## src/rtl/pong_game_ctrl.sv

```systemverilog
// pong_game_ctrl -- game-state controller for the pong datapath.
//
// Tracks whose serve it is, detects misses from the registered ball
// position, keeps both scores, pulses a point strobe and declares the match
// winner. All outputs come straight from registers.
//
// Optional feature macro: PONG_RALLY_CNT_EN
//   When defined, paddle hits (sign flips of the ball x speed while playing)
//   are counted per rally, and the longest rally of the match is kept.
//   When undefined, rally_cnt and max_rally are tied to 0.
//
// Ports:
//   clk                  frame clock, shared with the ball logic
//   reset                asynchronous, active-low reset
//   p1u/p1d/p2u/p2d      paddle buttons, active-low
//   restart_n            new-match button, active-low (falling edge in done)
//   ball_x, ball_y       ball position (ball_y is a pass-through tap only)
//   speed_curr_x         registered ball x speed, two's complement
//   game_state           0 p1_serve, 1 p2_serve, 2 playing, 3 done
//   p1_score, p2_score   scores, saturate at WIN_SCORE
//   point_p1, point_p2   one-cycle pulse on a point
//   winner               0 none, 1 P1, 2 P2
//   rally_cnt, max_rally hits in current rally / longest rally this match

module pong_game_ctrl #(
    parameter logic [9:0] LEFT_MISS  = 10'd140,
    parameter logic [9:0] RIGHT_MISS = 10'd500,
    parameter logic [9:0] BALL_WIDTH = 10'd5,
    parameter logic [3:0] WIN_SCORE  = 4'd5
) (
    input  logic       clk,
    input  logic       reset,
    input  logic       p1u,
    input  logic       p1d,
    input  logic       p2u,
    input  logic       p2d,
    input  logic       restart_n,
    input  logic [9:0] ball_x,
    input  logic [9:0] ball_y,
    input  logic [9:0] speed_curr_x,
    output logic [1:0] game_state,
    output logic [3:0] p1_score,
    output logic [3:0] p2_score,
    output logic       point_p1,
    output logic       point_p2,
    output logic [1:0] winner,
    output logic [7:0] rally_cnt,
    output logic [7:0] max_rally
);

    typedef enum logic [1:0] {
        P1_SERVE = 2'd0,
        P2_SERVE = 2'd1,
        PLAYING  = 2'd2,
        DONE     = 2'd3
    } state_e;

    state_e     state_q, state_d;
    logic [3:0] p1_score_q, p1_score_d;
    logic [3:0] p2_score_q, p2_score_d;
    logic       point_p1_q, point_p1_d;
    logic       point_p2_q, point_p2_d;
    logic [1:0] winner_q, winner_d;
    logic       arm_q, arm_d;
    logic       restart_prev_q;

    logic [9:0] ball_right;
    logic       left_miss, right_miss, restart_fall;
    logic [3:0] p1_inc, p2_inc;

    // ball_y and the low speed bits are deliberately unobserved here.
    logic       unused_inputs;
    assign unused_inputs = ^{ball_y, speed_curr_x};

    // 10-bit add on purpose: matches the ball logic's own coordinate width.
    assign ball_right   = ball_x + BALL_WIDTH;
    assign left_miss    = (ball_x < LEFT_MISS);
    assign right_miss   = (ball_right > RIGHT_MISS);
    assign restart_fall = restart_prev_q & ~restart_n;
    assign p1_inc       = p1_score_q + 4'd1;
    assign p2_inc       = p2_score_q + 4'd1;

    always_comb begin
        // NOTE: every signal gets its hold value first so no path leaves it
        // unassigned; otherwise synthesis would infer a latch.
        state_d    = state_q;
        p1_score_d = p1_score_q;
        p2_score_d = p2_score_q;
        point_p1_d = 1'b0;
        point_p2_d = 1'b0;
        winner_d   = winner_q;
        arm_d      = arm_q;

        case (state_q)
            // The arm flag enters each serve state clear and only sets after
            // the server has been seen with both buttons released, so a button
            // held through the point cannot fire the next serve.
            P1_SERVE: begin
                if (arm_q && (!p1u || !p1d)) begin
                    state_d = PLAYING;
                    arm_d   = 1'b0;
                end else if (p1u && p1d) begin
                    arm_d = 1'b1;
                end
            end
            P2_SERVE: begin
                if (arm_q && (!p2u || !p2d)) begin
                    state_d = PLAYING;
                    arm_d   = 1'b0;
                end else if (p2u && p2d) begin
                    arm_d = 1'b1;
                end
            end
            PLAYING: begin
                arm_d = 1'b0;
                // Left miss has priority so a simultaneous miss scores once.
                if (left_miss) begin
                    p2_score_d = p2_inc;
                    point_p2_d = 1'b1;
                    if (p2_inc == WIN_SCORE) begin
                        state_d  = DONE;
                        winner_d = 2'd2;
                    end else begin
                        state_d = P1_SERVE;
                    end
                end else if (right_miss) begin
                    p1_score_d = p1_inc;
                    point_p1_d = 1'b1;
                    if (p1_inc == WIN_SCORE) begin
                        state_d  = DONE;
                        winner_d = 2'd1;
                    end else begin
                        state_d = P2_SERVE;
                    end
                end
            end
            DONE: begin
                arm_d = 1'b0;
                if (restart_fall) begin
                    p1_score_d = 4'd0;
                    p2_score_d = 4'd0;
                    winner_d   = 2'd0;
                    state_d    = P1_SERVE;
                end
            end
            default: state_d = P1_SERVE;
        endcase
    end

    always_ff @(posedge clk or negedge reset) begin
        if (!reset) begin
            state_q        <= P1_SERVE;
            p1_score_q     <= 4'd0;
            p2_score_q     <= 4'd0;
            point_p1_q     <= 1'b0;
            point_p2_q     <= 1'b0;
            winner_q       <= 2'd0;
            arm_q          <= 1'b0;
            restart_prev_q <= 1'b1;
        end else begin
            // NOTE: sequential state uses non-blocking assignment so every
            // register samples the pre-edge values of the others.
            state_q        <= state_d;
            p1_score_q     <= p1_score_d;
            p2_score_q     <= p2_score_d;
            point_p1_q     <= point_p1_d;
            point_p2_q     <= point_p2_d;
            winner_q       <= winner_d;
            arm_q          <= arm_d;
            restart_prev_q <= restart_n;
        end
    end

    assign game_state = state_q;
    assign p1_score   = p1_score_q;
    assign p2_score   = p2_score_q;
    assign point_p1   = point_p1_q;
    assign point_p2   = point_p2_q;
    assign winner     = winner_q;

`ifdef PONG_RALLY_CNT_EN
    logic       sign_prev_q;
    logic [7:0] rally_q, rally_d;
    logic [7:0] max_q, max_d;

    // A paddle hit reverses the ball, which shows up as a sign flip of the
    // x speed relative to the previous frame.
    always_comb begin
        rally_d = rally_q;
        max_d   = max_q;
        if (state_q == PLAYING) begin
            if (left_miss || right_miss) begin
                max_d   = (rally_q > max_q) ? rally_q : max_q;
                rally_d = 8'd0;
            end else if ((speed_curr_x[9] != sign_prev_q) && (rally_q != 8'hFF)) begin
                rally_d = rally_q + 8'd1;
            end
        end else if ((state_q == DONE) && restart_fall) begin
            rally_d = 8'd0;
            max_d   = 8'd0;
        end
    end

    always_ff @(posedge clk or negedge reset) begin
        if (!reset) begin
            sign_prev_q <= 1'b0;
            rally_q     <= 8'd0;
            max_q       <= 8'd0;
        end else begin
            sign_prev_q <= speed_curr_x[9];
            rally_q     <= rally_d;
            max_q       <= max_d;
        end
    end

    assign rally_cnt = rally_q;
    assign max_rally = max_q;
`else
    assign rally_cnt = 8'd0;
    assign max_rally = 8'd0;
`endif

endmodule

```

## config.mk

```make
export PLATFORM = ihp-sg13g2
export DESIGN_NAME = pong_game_ctrl
export DESIGN_NICKNAME = d
export VERILOG_FILES = /design/src/rtl/pong_game_ctrl.sv
export SDC_FILE = /design/constraint.sdc
export NUM_CORES = 1
export LEC_CHECK = 0
export BUFFER_PORTS_ARGS = -buffer_cell sg13g2_buf_1
export CORE_AREA = 22 22 85 88
export DETAILED_ROUTE_END_ITERATION = 10
export DIE_AREA = 0 0 107 110
export PLACE_DENSITY = 0.79
export SLEW_MARGIN = 15
export SYNTH_ARGS = -nofsm -noshare
export SYNTH_HDL_FRONTEND = slang
export SYNTH_SLANG_ARGS = --single-unit
```

## constraint.sdc

```tcl
create_clock -name clk -period 1.6 [get_ports clk]
set_input_delay 0.4 -clock clk [delete_from_list [all_inputs] [get_ports clk]]
set_output_delay 0.4 -clock clk [all_outputs]
set_load 0.01 [all_outputs]
```

# Word-level counts from Yosys, hierarchy flattened
# Index checks and enable logic that the tools add are counted.
# totals
word_cells	78
input_bits	37
out_inout_bits	30
reg_bits	16
# classes
n_reduce_logical	18
bitwise	2
eq_ne	16
magnitude_cmp	2
mux	29
n_addsub	3
# op_table
cell	n
two-way mux 2 bit	11
two-way mux 4 bit	4
one-hot mux 4 bit (2 select lines)	2
inequality test 3 bit, second input constant	5
inequality test 2 bit, second input constant	6
adder 10 x 3 -> 10 bit, second input constant	1
> comparator 10 x 9 -> 1 bit, second input constant	1
< comparator 10 x 8 -> 1 bit, second input constant	1
two-way mux 1 bit	9
adder 4 x 1 -> 4 bit, second input constant	2
equality test 4 x 3 -> 1 bit, second input constant	2
one-hot mux 2 bit (4 select lines)	1
AND reduction 4 bit	2
AND reduction 5 bit	1
equality test 2 bit, second input constant	2
logical AND 1 bit	4
logical NOT 1 bit	4
one-hot mux 2 bit (2 select lines)	1
one-hot mux 1 bit (3 select lines)	1
AND reduction 3 bit	1
equality test 2 x 1 -> 1 bit, second input constant	1
logical NOT 2 bit	1
logical OR 1 bit	2
AND reduction 2 bit	1
4 further kinds	4

# Logic depth before layout (Yosys ltp)
# Gate-level depths: netlist of the first run.
# depth
ltp_word	6
mapped_depth	6
ltp_nobuf	5

# Least setup slack after synthesis of the first run
# OpenSTA, ideal clock, no wires.
# synth_timing
path_type	in2reg
startpoint	input ball_x[8]
endpoint	register p1_score_q[1], in the netlist p1_score[1]
arrival_time_ns	1.072
setup_ns	0.127
required_ns	1.473
path_slack_ns	0.402
n_path_buf	0
cell_stages	5
cell_sequence	and4_2 > a21oi_2 > nor3_2 > mux2_1 > o21ai_1
# synth_via
elab_chain_cells	4
word_cells_on_any_way	6
cone_classes	add/sub (1); order compare (2); eq/ne (2); reduce/logical (1)
# synth_lines
element	line	source
start: declaration	38	input logic [9:0] ball_x,
adder 10 x 3 -> 10 bit	76	assign ball_right = ball_x + BALL_WIDTH;
> comparator 10 x 9 -> 1 bit	78	assign right_miss = (ball_right > RIGHT_MISS);
inequality test 2 bit (no source line)	--	
AND reduction 4 bit (no source line) (*)	--	
end signal: assignment	164	p1_score_q <= p1_score_d;
end: declaration	59	logic [3:0] p1_score_q, p1_score_d;
# Mark *: on every way between the ends. The rest lies on a longest branch, timed or not.
# A chain may end at the register's enable or synchronous reset.

# Worst setup path after layout of the first run
# Ends and elaborated chain as after synthesis.

==> results.yml, run 1 <==
global_route:
  top_usage_layer: "Metal2"
  grt_use_metal3: 0.07803
  overflow: 0
  track_usage: 0.04807
  grt_first_pass_wirelength_mm: 6.004
  antenna_found_initial: 0
  grt_max_degree: 9
  globalRoutemetal4Util: 0
  grt_pass1_vias: 898
  grt_use_metal2: 0.1185
job:
  cap_violations: 0
placement:
  port_buffers: 30
  dp.final_hpwl_mm: 3.178
  placed_area_um2: 1970
  place_congestion: 0.5540
  dp_cells: 148
sta:
  slew_violations: 0
  finClkSkew_ns: 0.007866
  rsz0062_at_grt: "no"
  totalNegativeSetupSlack_ns: 0
  timing.final.crit_period_ns: 1.206
  drv_fanout: 0
  post-route-period-util: 0.7535
  timing.fmax_ghz: 0.8295
  hold_violations: 0
  worst_pin_slew_ns: 0.2472
  relSlewSlack: 0.9014
  setup_violations: 0
cts:
  path_clk_slew_ns: 0.05
  numCtsBuffers: 5
  htreeDepth: 2
  cts_resized: 0
  cts_tree: "built"
  root_buffer: "buf_2"
  clock-sinks: 16
  postCtsSetupRepairBufs: 0
  holdBufCountCts: 0
  clk_latency_ns: 0.18
  cts_buffer_depth: 2
synthesis:
  synth_comb_area_leader: "simple AND/OR/NAND/NOR gates"
  yosysUniqueCellTypes: 30
  synth_xor_area_frac: 0.01648
  yosysSeqAreaShare: 0.4449
  synthSimpleGateAreaFrac: 0.2575
  synthMuxAreaShare: 0.03090
  syn_area_um2: 1762
  yosys_register_bits: 16
  syn_avg_cell_area_um2: 14.80
  yosys_warnings: 1
  syn_inst: 119
  synth_compound_area_frac: 0.1369
min_path:
  min_path_type: "register to register"
routing:
  first_pass_iters: 4
  drtIter0Drc: 72
  viasPerCell: 5.863
  vias: 897
  drt-wirelength-per-cell_um: 24.27
  finalWirelength_mm: 3.713
  ant_nets: 0
  drc: 0
die:
  ios: 67
  die_area_um2: 11770
  tap_cells: 0
  die_y_um: 110
  core_area_um2: 4041
  start_util: 0.4360
  rows: 17
  die_w_um: 107
critical_path:
  startpoint_type: "input port"
  cp.arrival_ns: 1.26
  required_ns: 1.65
  worstSetupPathType: "input port to register"
  cp-end-kind: "register"
  crit_path_max_fanout: 5
final_layout:
  final_common_cell: "buf_1"
  layout_common_cells: "32 x buf_1, 16 x tielo, 16 x dfrbpq_1"
  design_area_um2: 2016
  area_delta_synth_final_pct: 14.42
  nets: 192
  n_antenna_cell: 0
  layout-drive-gt1-share: 0.07190
  finalNonFillerCells: 153
power:
  power_density_nw_per_um2: 633.2
  power_leakage_nw: 134.6
  ir_drop_mv: 2.431
outcome:
  status: "complete, no violations"
cell usage after synthesis:
library cell	count	area share
buf_1	17	0.070
dfrbpq_1	16	0.44
inv_1	11	0.034
nand3_1	8	0.041
nor2_1	8	0.033
o21ai_1	7	0.036
a21oi_1	6	0.031
a21o_1	4	0.029
a22oi_1	4	0.025
nand4_1	4	0.025
mux2_1	3	0.031
nor3_1	3	0.015
nor4_1	3	0.019
or2_1	3	0.015
a21oi_2	2	0.016
and2_1	2	0.010
and3_1	2	0.014
nor2b_1	2	0.010
or3_1	2	0.014
xnor2_1	2	0.016
and4_1	1	0.0082
and4_2	1	0.0093
buf_2	1	0.0051
nand2_1	1	0.0041
nand2b_1	1	0.0051
nand2b_2	1	0.0082
nor2b_2	1	0.0072
nor3_2	1	0.0093
or4_1	1	0.0082
tielo	1	0.0041
metrics by stage:
| step | util | setup slack [ns] | hold slack (ns) | power [W] |
|---|---|---|---|---|
| final | 0.4989 | 0.3944 | 0.3120 | 0.001276 |
| after detailed placement | 0.4877 | 0.2053 | 0.3015 | 0.001145 |
| after floorplan | - | 0.4017 | 0.3061 | 0.001012 |
| after CTS | 0.4989 | 0.3949 | 0.3145 | 0.001288 |
| after global placement | 0.4877 | 0.2345 | 0.2987 | 0.001127 |
| after global routing | 0.4989 | 0.3370 | 0.3285 | 0.001359 |
final timing paths:
kind | startpoint | to | slack, ns | cells past startpoint
max in group asynchronous | reset | p1_score[1]$_DFFE_PN0P_ | 0.79 | 2
worst max register to register | p2_score[2]$_DFFE_PN0P_ | game_state[1]$_DFFE_PN0P_ | 0.52 | 5
min in group asynchronous | reset | winner[1]$_DFFE_PN0P_ | 0.52 | 1
worst min-delay path | p2_score[2]$_DFFE_PN0P_ | p2_score[2]$_DFFE_PN0P_ | 0.31 | 1
worst min register to register | p2_score[2]$_DFFE_PN0P_ | p2_score[2]$_DFFE_PN0P_ | 0.31 | 1
worst max-delay path | ball_x[8] | p1_score[1]$_DFFE_PN0P_ | 0.39 | 6
state kept, by name, indices dropped and copies added (netlist names):
name            cells
game_state          2
point_p1            1
arm_q               1
p1_score            4
restart_prev_q      1
p2_score            4
winner              2
point_p2            1
power by group:
group	switching, W	internal (W)
sequential	0.0000816	0.000717
combinational	0.000184	0.000148
clock	0.0000839	0.0000617
total	0.000349	0.000927
worst max-delay path, cell delays in order:
cell and delay [ns]:
buf_1 0.10, and4_2 0.23, a21oi_2 0.09, nor3_2 0.17
mux2_1 0.20, o21ai_1 0.08
routing by layer:
| layer | routed length [um] | vias up |
|---|---|---|
| Metal2 | 1796 | 404 |
| Metal5 | 0 | - |
| Metal3 | 1755 | 30 |
| Metal4 | 161 | 0 |
| Metal1 | - | 463 |
cells by family after synthesis:
family / after synthesis
simple gates: 45
buf+inv: 29
compound gates: 23
flops: 16
mux: 3
xor+xnor: 2
other cells: 1
cell type report:
cell class | count | area [um^2]
clock buffers | 5 | 45.36
fillers | 236 | 2025
inverters | 11 | 59.88
multi-input cells | 73 | 778.4
flip-flops and latches | 16 | 783.8
tie cells | 16 | 116.1
repair buffers | 32 | 232.2
No activity file was read; power rests on OpenSTA's default activity.
==> inputs of run 2 (changes only) <==
Settings changed: ABC_AREA set to 1, CORE_AREA 22 22 85 88 to not set, CORE_MARGIN set to 22, CORE_UTILIZATION set to 44, DIE_AREA 0 0 107 110 to not set, PLACE_DENSITY 0.79 to 0.77.
Clock period 1.6 ns to 1.15 ns, I/O delays scaled along.
==> run 2 against run 1 <==
Net effect:
- global-route usage is 0.52 points higher
- via count is 4.2% higher
- sequential power is 43% higher
- clock skew is 0.0019 ns lower
- critical endpoint is now winner[1]$_DFFE_PN0P_
- largest cell class unchanged
- largest power group unchanged
- highest routed layer unchanged
==> results.yml, run 2 <==
sta:
  relSlewSlack: 0.9299
  rsz0062_at_grt: "no"
  totalNegativeSetupSlack_ns: 0
  timing.fmax_ghz: 0.9533
  post-route-period-util: 0.9122
  setup_violations: 0
  whs_ns: 0.2538
  timing.final.crit_period_ns: 1.049
  slew_violations: 0
  hold_violations: 0
  finClkSkew_ns: 0.005943
  worst_pin_slew_ns: 0.1758
  drv_fanout: 0
final_layout:
  layout-drive-gt1-share: 0.1000
  area_delta_synth_final_pct: 20.12
  final_common_cell: "buf_1"
  multi_input_area_um2: 743.9
  finalNonFillerCells: 180
  layout_common_cells: "40 x buf_1, 25 x nand2_1, 16 x tielo, 16 x dfrbpq_1, 14 x inv_1"
  n_antenna_cell: 0
  regArea_um2: 783.8
  final_core_util: 0.5525
  nets: 219
  n_fill_cell: 234
cts:
  holdBufCountCts: 0
  cts_resized: 0
  cts_tree: "built"
  clk_latency_ns: 0.19
  cts_buffer_depth: 2
  htreeDepth: 2
  path_clk_slew_ns: 0.05
  root_buffer: "buf_2"
  clock-sinks: 16
  numCtsBuffers: 5
synthesis:
  yosysSeqAreaShare: 0.4481
  synth_commonest_cells: "25 x nand2_1, 16 x buf_1, 16 x dfrbpq_1"
  yosysUniqueCellTypes: 21
  yosys.area.top_type: "dfrbpq_1"
  synth_top_area_frac: 0.4481
  yosys_warnings: 1
  syn_area_um2: 1749
  synthFlopType: "dfrbpq_1"
  yosys_register_bits: 16
  syn_inst: 134
  yosysMostFrequentCell: "nand2_1"
  synth_top_cells_by_area: "dfrbpq_1 45%, nand2_1 10%, buf_1 6.6%, nand3_1 6.2%, o21ai_1 5.2%"
  syn_avg_cell_area_um2: 13.05
routing:
  drtIter0Drc: 58
  routed.top_layer: "Metal4"
  viasPerCell: 5.194
  route.metal3.wl_mm: 1.642
  wl_metal4_um: 116
  vias: 935
  ant_nets: 0
  first_pass_iters: 4
  drt-wirelength-per-cell_um: 22.26
  drc: 0
  drt-metal2-wl_mm: 2.248
  finalWirelength_mm: 4.007
power:
  power_leakage_nw: 111.2
  power_density_nw_per_um2: 986.2
  ir_drop_mv: 10.02
  power_w: 0.002072
die:
  rows: 16
  ios: 67
  tap_cells: 0
  die_y_um: 107.1
  start_util: 0.4599
  die_w_um: 107.1
  die_area_um2: 11460
  core_area_um2: 3803
global_route:
  antenna_found_initial: 0
  track_usage: 0.05325
  grt_first_pass_wirelength_mm: 6.127
  overflow: 0
  grt_pass1_vias: 957
  grt_max_degree: 9
critical_path:
  cp-end-kind: "register"
  crit_path_max_fanout: 4
  cp.arrival_ns: 1.12
  worstSetupPathType: "input port to register"
  startpoint_type: "input port"
  required_ns: 1.23
placement:
  port_buffers: 30
  place_congestion: 0.4926
  dp_cells: 174
  dp.final_hpwl_mm: 3.381
min_path:
  min_path_type: "input port to register"
job:
  cap_violations: 0
outcome:
  status: "complete, no violations"
[run 2: cell count changes after synthesis, sizes merged, moves of 3 or more]
| cell | previous run | this run |
|---|---|---|
| nand3 | 8 | 12 |
| a21o | 4 | 0 |
| nand4 | 4 | 1 |
| nand2 | 1 | 28 |
| o21ai | 7 | 10 |
| nor4 | 3 | 0 |
| nor2 | 8 | 15 |
| inv | 11 | 17 |
| a22oi | 4 | 0 |
| or2 | 3 | 0 |
[run 2: critical path, stage by stage]
cell     delay, ns
buf_1         0.08
nand3_1       0.11
nor3_2        0.11
nand2_1       0.07
o21ai_1       0.08
nand3_1       0.20
nand2_1       0.10
nand2_1       0.06
nand2_1       0.03
[run 2: worst paths after layout]
path                                            from                  endpoint  slack (ns)  cells after the start
hold / removal                             restart_n  restart_prev_q$_DFF_PN1_        0.25                      2
setup reg to reg           game_state[0]$_DFFE_PN0P_   p2_score[0]$_DFFE_PN0P_        0.12                      7
hold reg to reg                winner[0]$_DFFE_PN0P_     winner[0]$_DFFE_PN0P_        0.30                      2
min in group asynchronous                      reset     winner[0]$_DFFE_PN0P_        0.40                      1
max in group asynchronous                      reset   p1_score[1]$_DFFE_PN0P_        0.56                      2
setup / recovery                           ball_x[6]     winner[1]$_DFFE_PN0P_        0.10                      9
[run 2: per-layer routing]
layer,vias to the layer above,track usage
Metal1,500,-
Metal2,407,0.1466
Metal3,28,0.07572
Metal4,0,0.0004417
Metal5,-,0
[run 2: kinds of logic after synthesis]
group,share of synthesized area
xor gates and xnor gates,0.008299
and+or+nand+nor,0.3185
buffers and inverters,0.1224
other,0.004149
muxes,0.01037
DFF,0.4481
AOI/OAI and AO/OA,0.08817
[run 2: report_power, final]
part / internal [W] / switching (W) / total, W
clock network: 0.0000858 / 0.000119 / 0.000205
registers: 0.00104 / 0.000106 / 0.00114
logic: 0.000282 / 0.000442 / 0.000723
[run 2: stage by stage]
stage	setup slack [ns]	cell area [um^2]
2_1_floorplan	0.09596	1858
3_3_place_gp	0.0008296	2047
3_5_place_dp	-0.06999	2047
4_1_cts	0.1084	2092
5_1_grt	0.007566	2101
6_report	0.1010	2101
[run 2: final cells by class]
class / count / share of cell area
Clock buffer: 5 / 0.02159
Inverter: 17 / 0.04663
Multi-Input combinational cell: 84 / 0.3541
Sequential cell: 16 / 0.3731
Tie cell: 16 / 0.05527
Timing Repair Buffer: 42 / 0.1494
[run 2: what timing repair did]
action                                  in CTS  in global routing
endpoints found under the setup margin       0                  3
hold endpoints to repair                     0                  0
setup buffers                                0                  1
==> inputs of run 3 (changes only) <==
Settings changed: SETUP_SLACK_MARGIN set to 0.4.
==> run 3 against run 2 <==
Net effect:
- sequential power hardly changed
- critical path depth stayed put
- highest routed layer is now Metal5
- largest cell class unchanged
- sequential share of layout area is 6.6 points lower
- non-clock buffer count is 27 higher
- die area stayed put
- count of clock-buffer cells in the layout stayed put
- worst hold slack better by 0.0022 ns
==> results.yml, run 3 (synthesized netlist as in run 2, its figures left out) <==
global_route:
  track_usage: 0.05749
  antenna_found_initial: 0
  grt_pass1_vias: 1038
  overflow: 0
  grt_first_pass_wirelength_mm: 6.674
  grt_max_degree: 9
die:
  ios: 67
  tap_cells: 0
  die_y_um: 107.1
  die_area_um2: 11460
  core_area_um2: 3803
  die_w_um: 107.1
  start_util: 0.4599
  rows: 16
sta:
  drv_fanout: 0
  finClkSkew_ns: 0.007853
  setup_violations: 0
  timing.fmax_ghz: 1.036
  rsz0062_at_grt: "yes"
  hold_violations: 0
  totalNegativeSetupSlack_ns: 0
  relSlewSlack: 0.9082
  post-route-period-util: 0.8397
  whs_ns: 0.2559
  slew_violations: 0
  worst_pin_slew_ns: 0.2302
  timing.final.crit_period_ns: 0.9657
outcome:
  status: "complete, no violations"
cts:
  root_buffer: "buf_2"
  cts_buffer_depth: 2
  clk_latency_ns: 0.18
  htreeDepth: 2
  clock-sinks: 16
  cts_tree: "built"
  path_clk_slew_ns: 0.05
  holdBufCountCts: 0
  numCtsBuffers: 5
final_layout:
  n_antenna_cell: 0
  finalNonFillerCells: 207
  layout-drive-gt1-share: 0.2995
  area_delta_synth_final_pct: 48.96
  nets: 246
  final_common_cell: "buf_1"
  layout_common_cells: "42 x buf_1, 21 x nand2_1, 20 x buf_2"
placement:
  port_buffers: 30
  place_congestion: 0.5501
  dp_cells: 173
  dp.final_hpwl_mm: 3.309
power:
  ir_drop_mv: 13.24
  power_density_nw_per_um2: 977.3
  power_leakage_nw: 96.01
routing:
  first_pass_iters: 4
  drtIter0Drc: 111
  viasPerCell: 5.280
  drc: 0
  vias: 1093
  ant_nets: 0
  drt-wirelength-per-cell_um: 22.15
  finalWirelength_mm: 4.586
critical_path:
  r2r-start: "game_state[0]$_DFFE_PN0P_"
  crit_path_max_fanout: 5
  startpoint_type: "input port"
  worstSetupPathType: "input port to register"
  startpoint: "ball_x[5]"
  cp-end-kind: "register"
  cp.arrival_ns: 1.03
  required_ns: 1.21
min_path:
  min_path_type: "input port to register"
  worstHoldStart: "restart_n"
job:
  cap_violations: 0
-- run 3: changes by cell type in the layout (fill, tap and decap cells not counted), sizes merged --
cell  delta
buf     +27
-- run 3: final timing paths --
kind                                            endpoint  slack [ns]  depth (start not counted)
max in group asynchronous        p1_score[1]$_DFFE_PN0P_        0.56                          2
worst min register to register   p1_score[1]$_DFFE_PN0P_        0.33                          2
min in group asynchronous              arm_q$_DFFE_PN0P_        0.30                          1
worst min-delay path            restart_prev_q$_DFF_PN1_        0.26                          2
worst max register to register   p2_score[0]$_DFFE_PN0P_        0.21                          7
worst max-delay path             p2_score[0]$_DFFE_PN0P_        0.18                          9
-- run 3: power breakdown --
group	internal [W]	switching [W]
clock network	0.0000859	0.000120
registers	0.00106	0.000105
logic	0.000602	0.000570
-- run 3: routing by layer --
| metal | wire length (um) | share of wire | track usage |
|---|---|---|---|
| Metal2 | 2408 | 0.53 | 0.1524 |
| Metal3 | 1933 | 0.42 | 0.08551 |
| Metal4 | 169 | 0.037 | 0.001325 |
| Metal5 | 75 | 0.016 | 0 |
-- run 3: per-stage QoR --
| stage | worst slack, ns | util | power [W] | cell area (um^2) |
|---|---|---|---|---|
| floorplan | 0.09655 | - | 0.001611 | 1858 |
| global placement | 0.003283 | 0.5344 | 0.001818 | 2032 |
| detailed placement | -0.06385 | 0.5344 | 0.001864 | 2032 |
| CTS | 0.1897 | 0.6384 | 0.002374 | 2428 |
| global route | 0.1294 | 0.6851 | 0.002712 | 2605 |
| finish | 0.1843 | 0.6851 | 0.002546 | 2605 |
-- run 3: timing repair --
item / CTS / global route
resized for setup: 46 / 11
setup buffers: 14 / 15
pin swaps: 12 / 9
setup endpoints to repair: 26 / 28
-- run 3: final cells by class --
cell class,count,area (um^2)
clock buffer,5,45.36
fill,185,1198
inverter,17,97.98
multi-input combinational,84,787.4
sequential,16,800.2
tie,16,116.1
timing repair buffer,69,758.4
-- run 3: worst max-delay path, stage by stage --
cell and delay (ns):
buf_1 0.06, inv_2 0.03, nand3_1 0.09, nand2_2 0.07, nand2_2 0.09, o21ai_1 0.11
buf_2 0.13, buf_8 0.08, o21ai_1 0.06
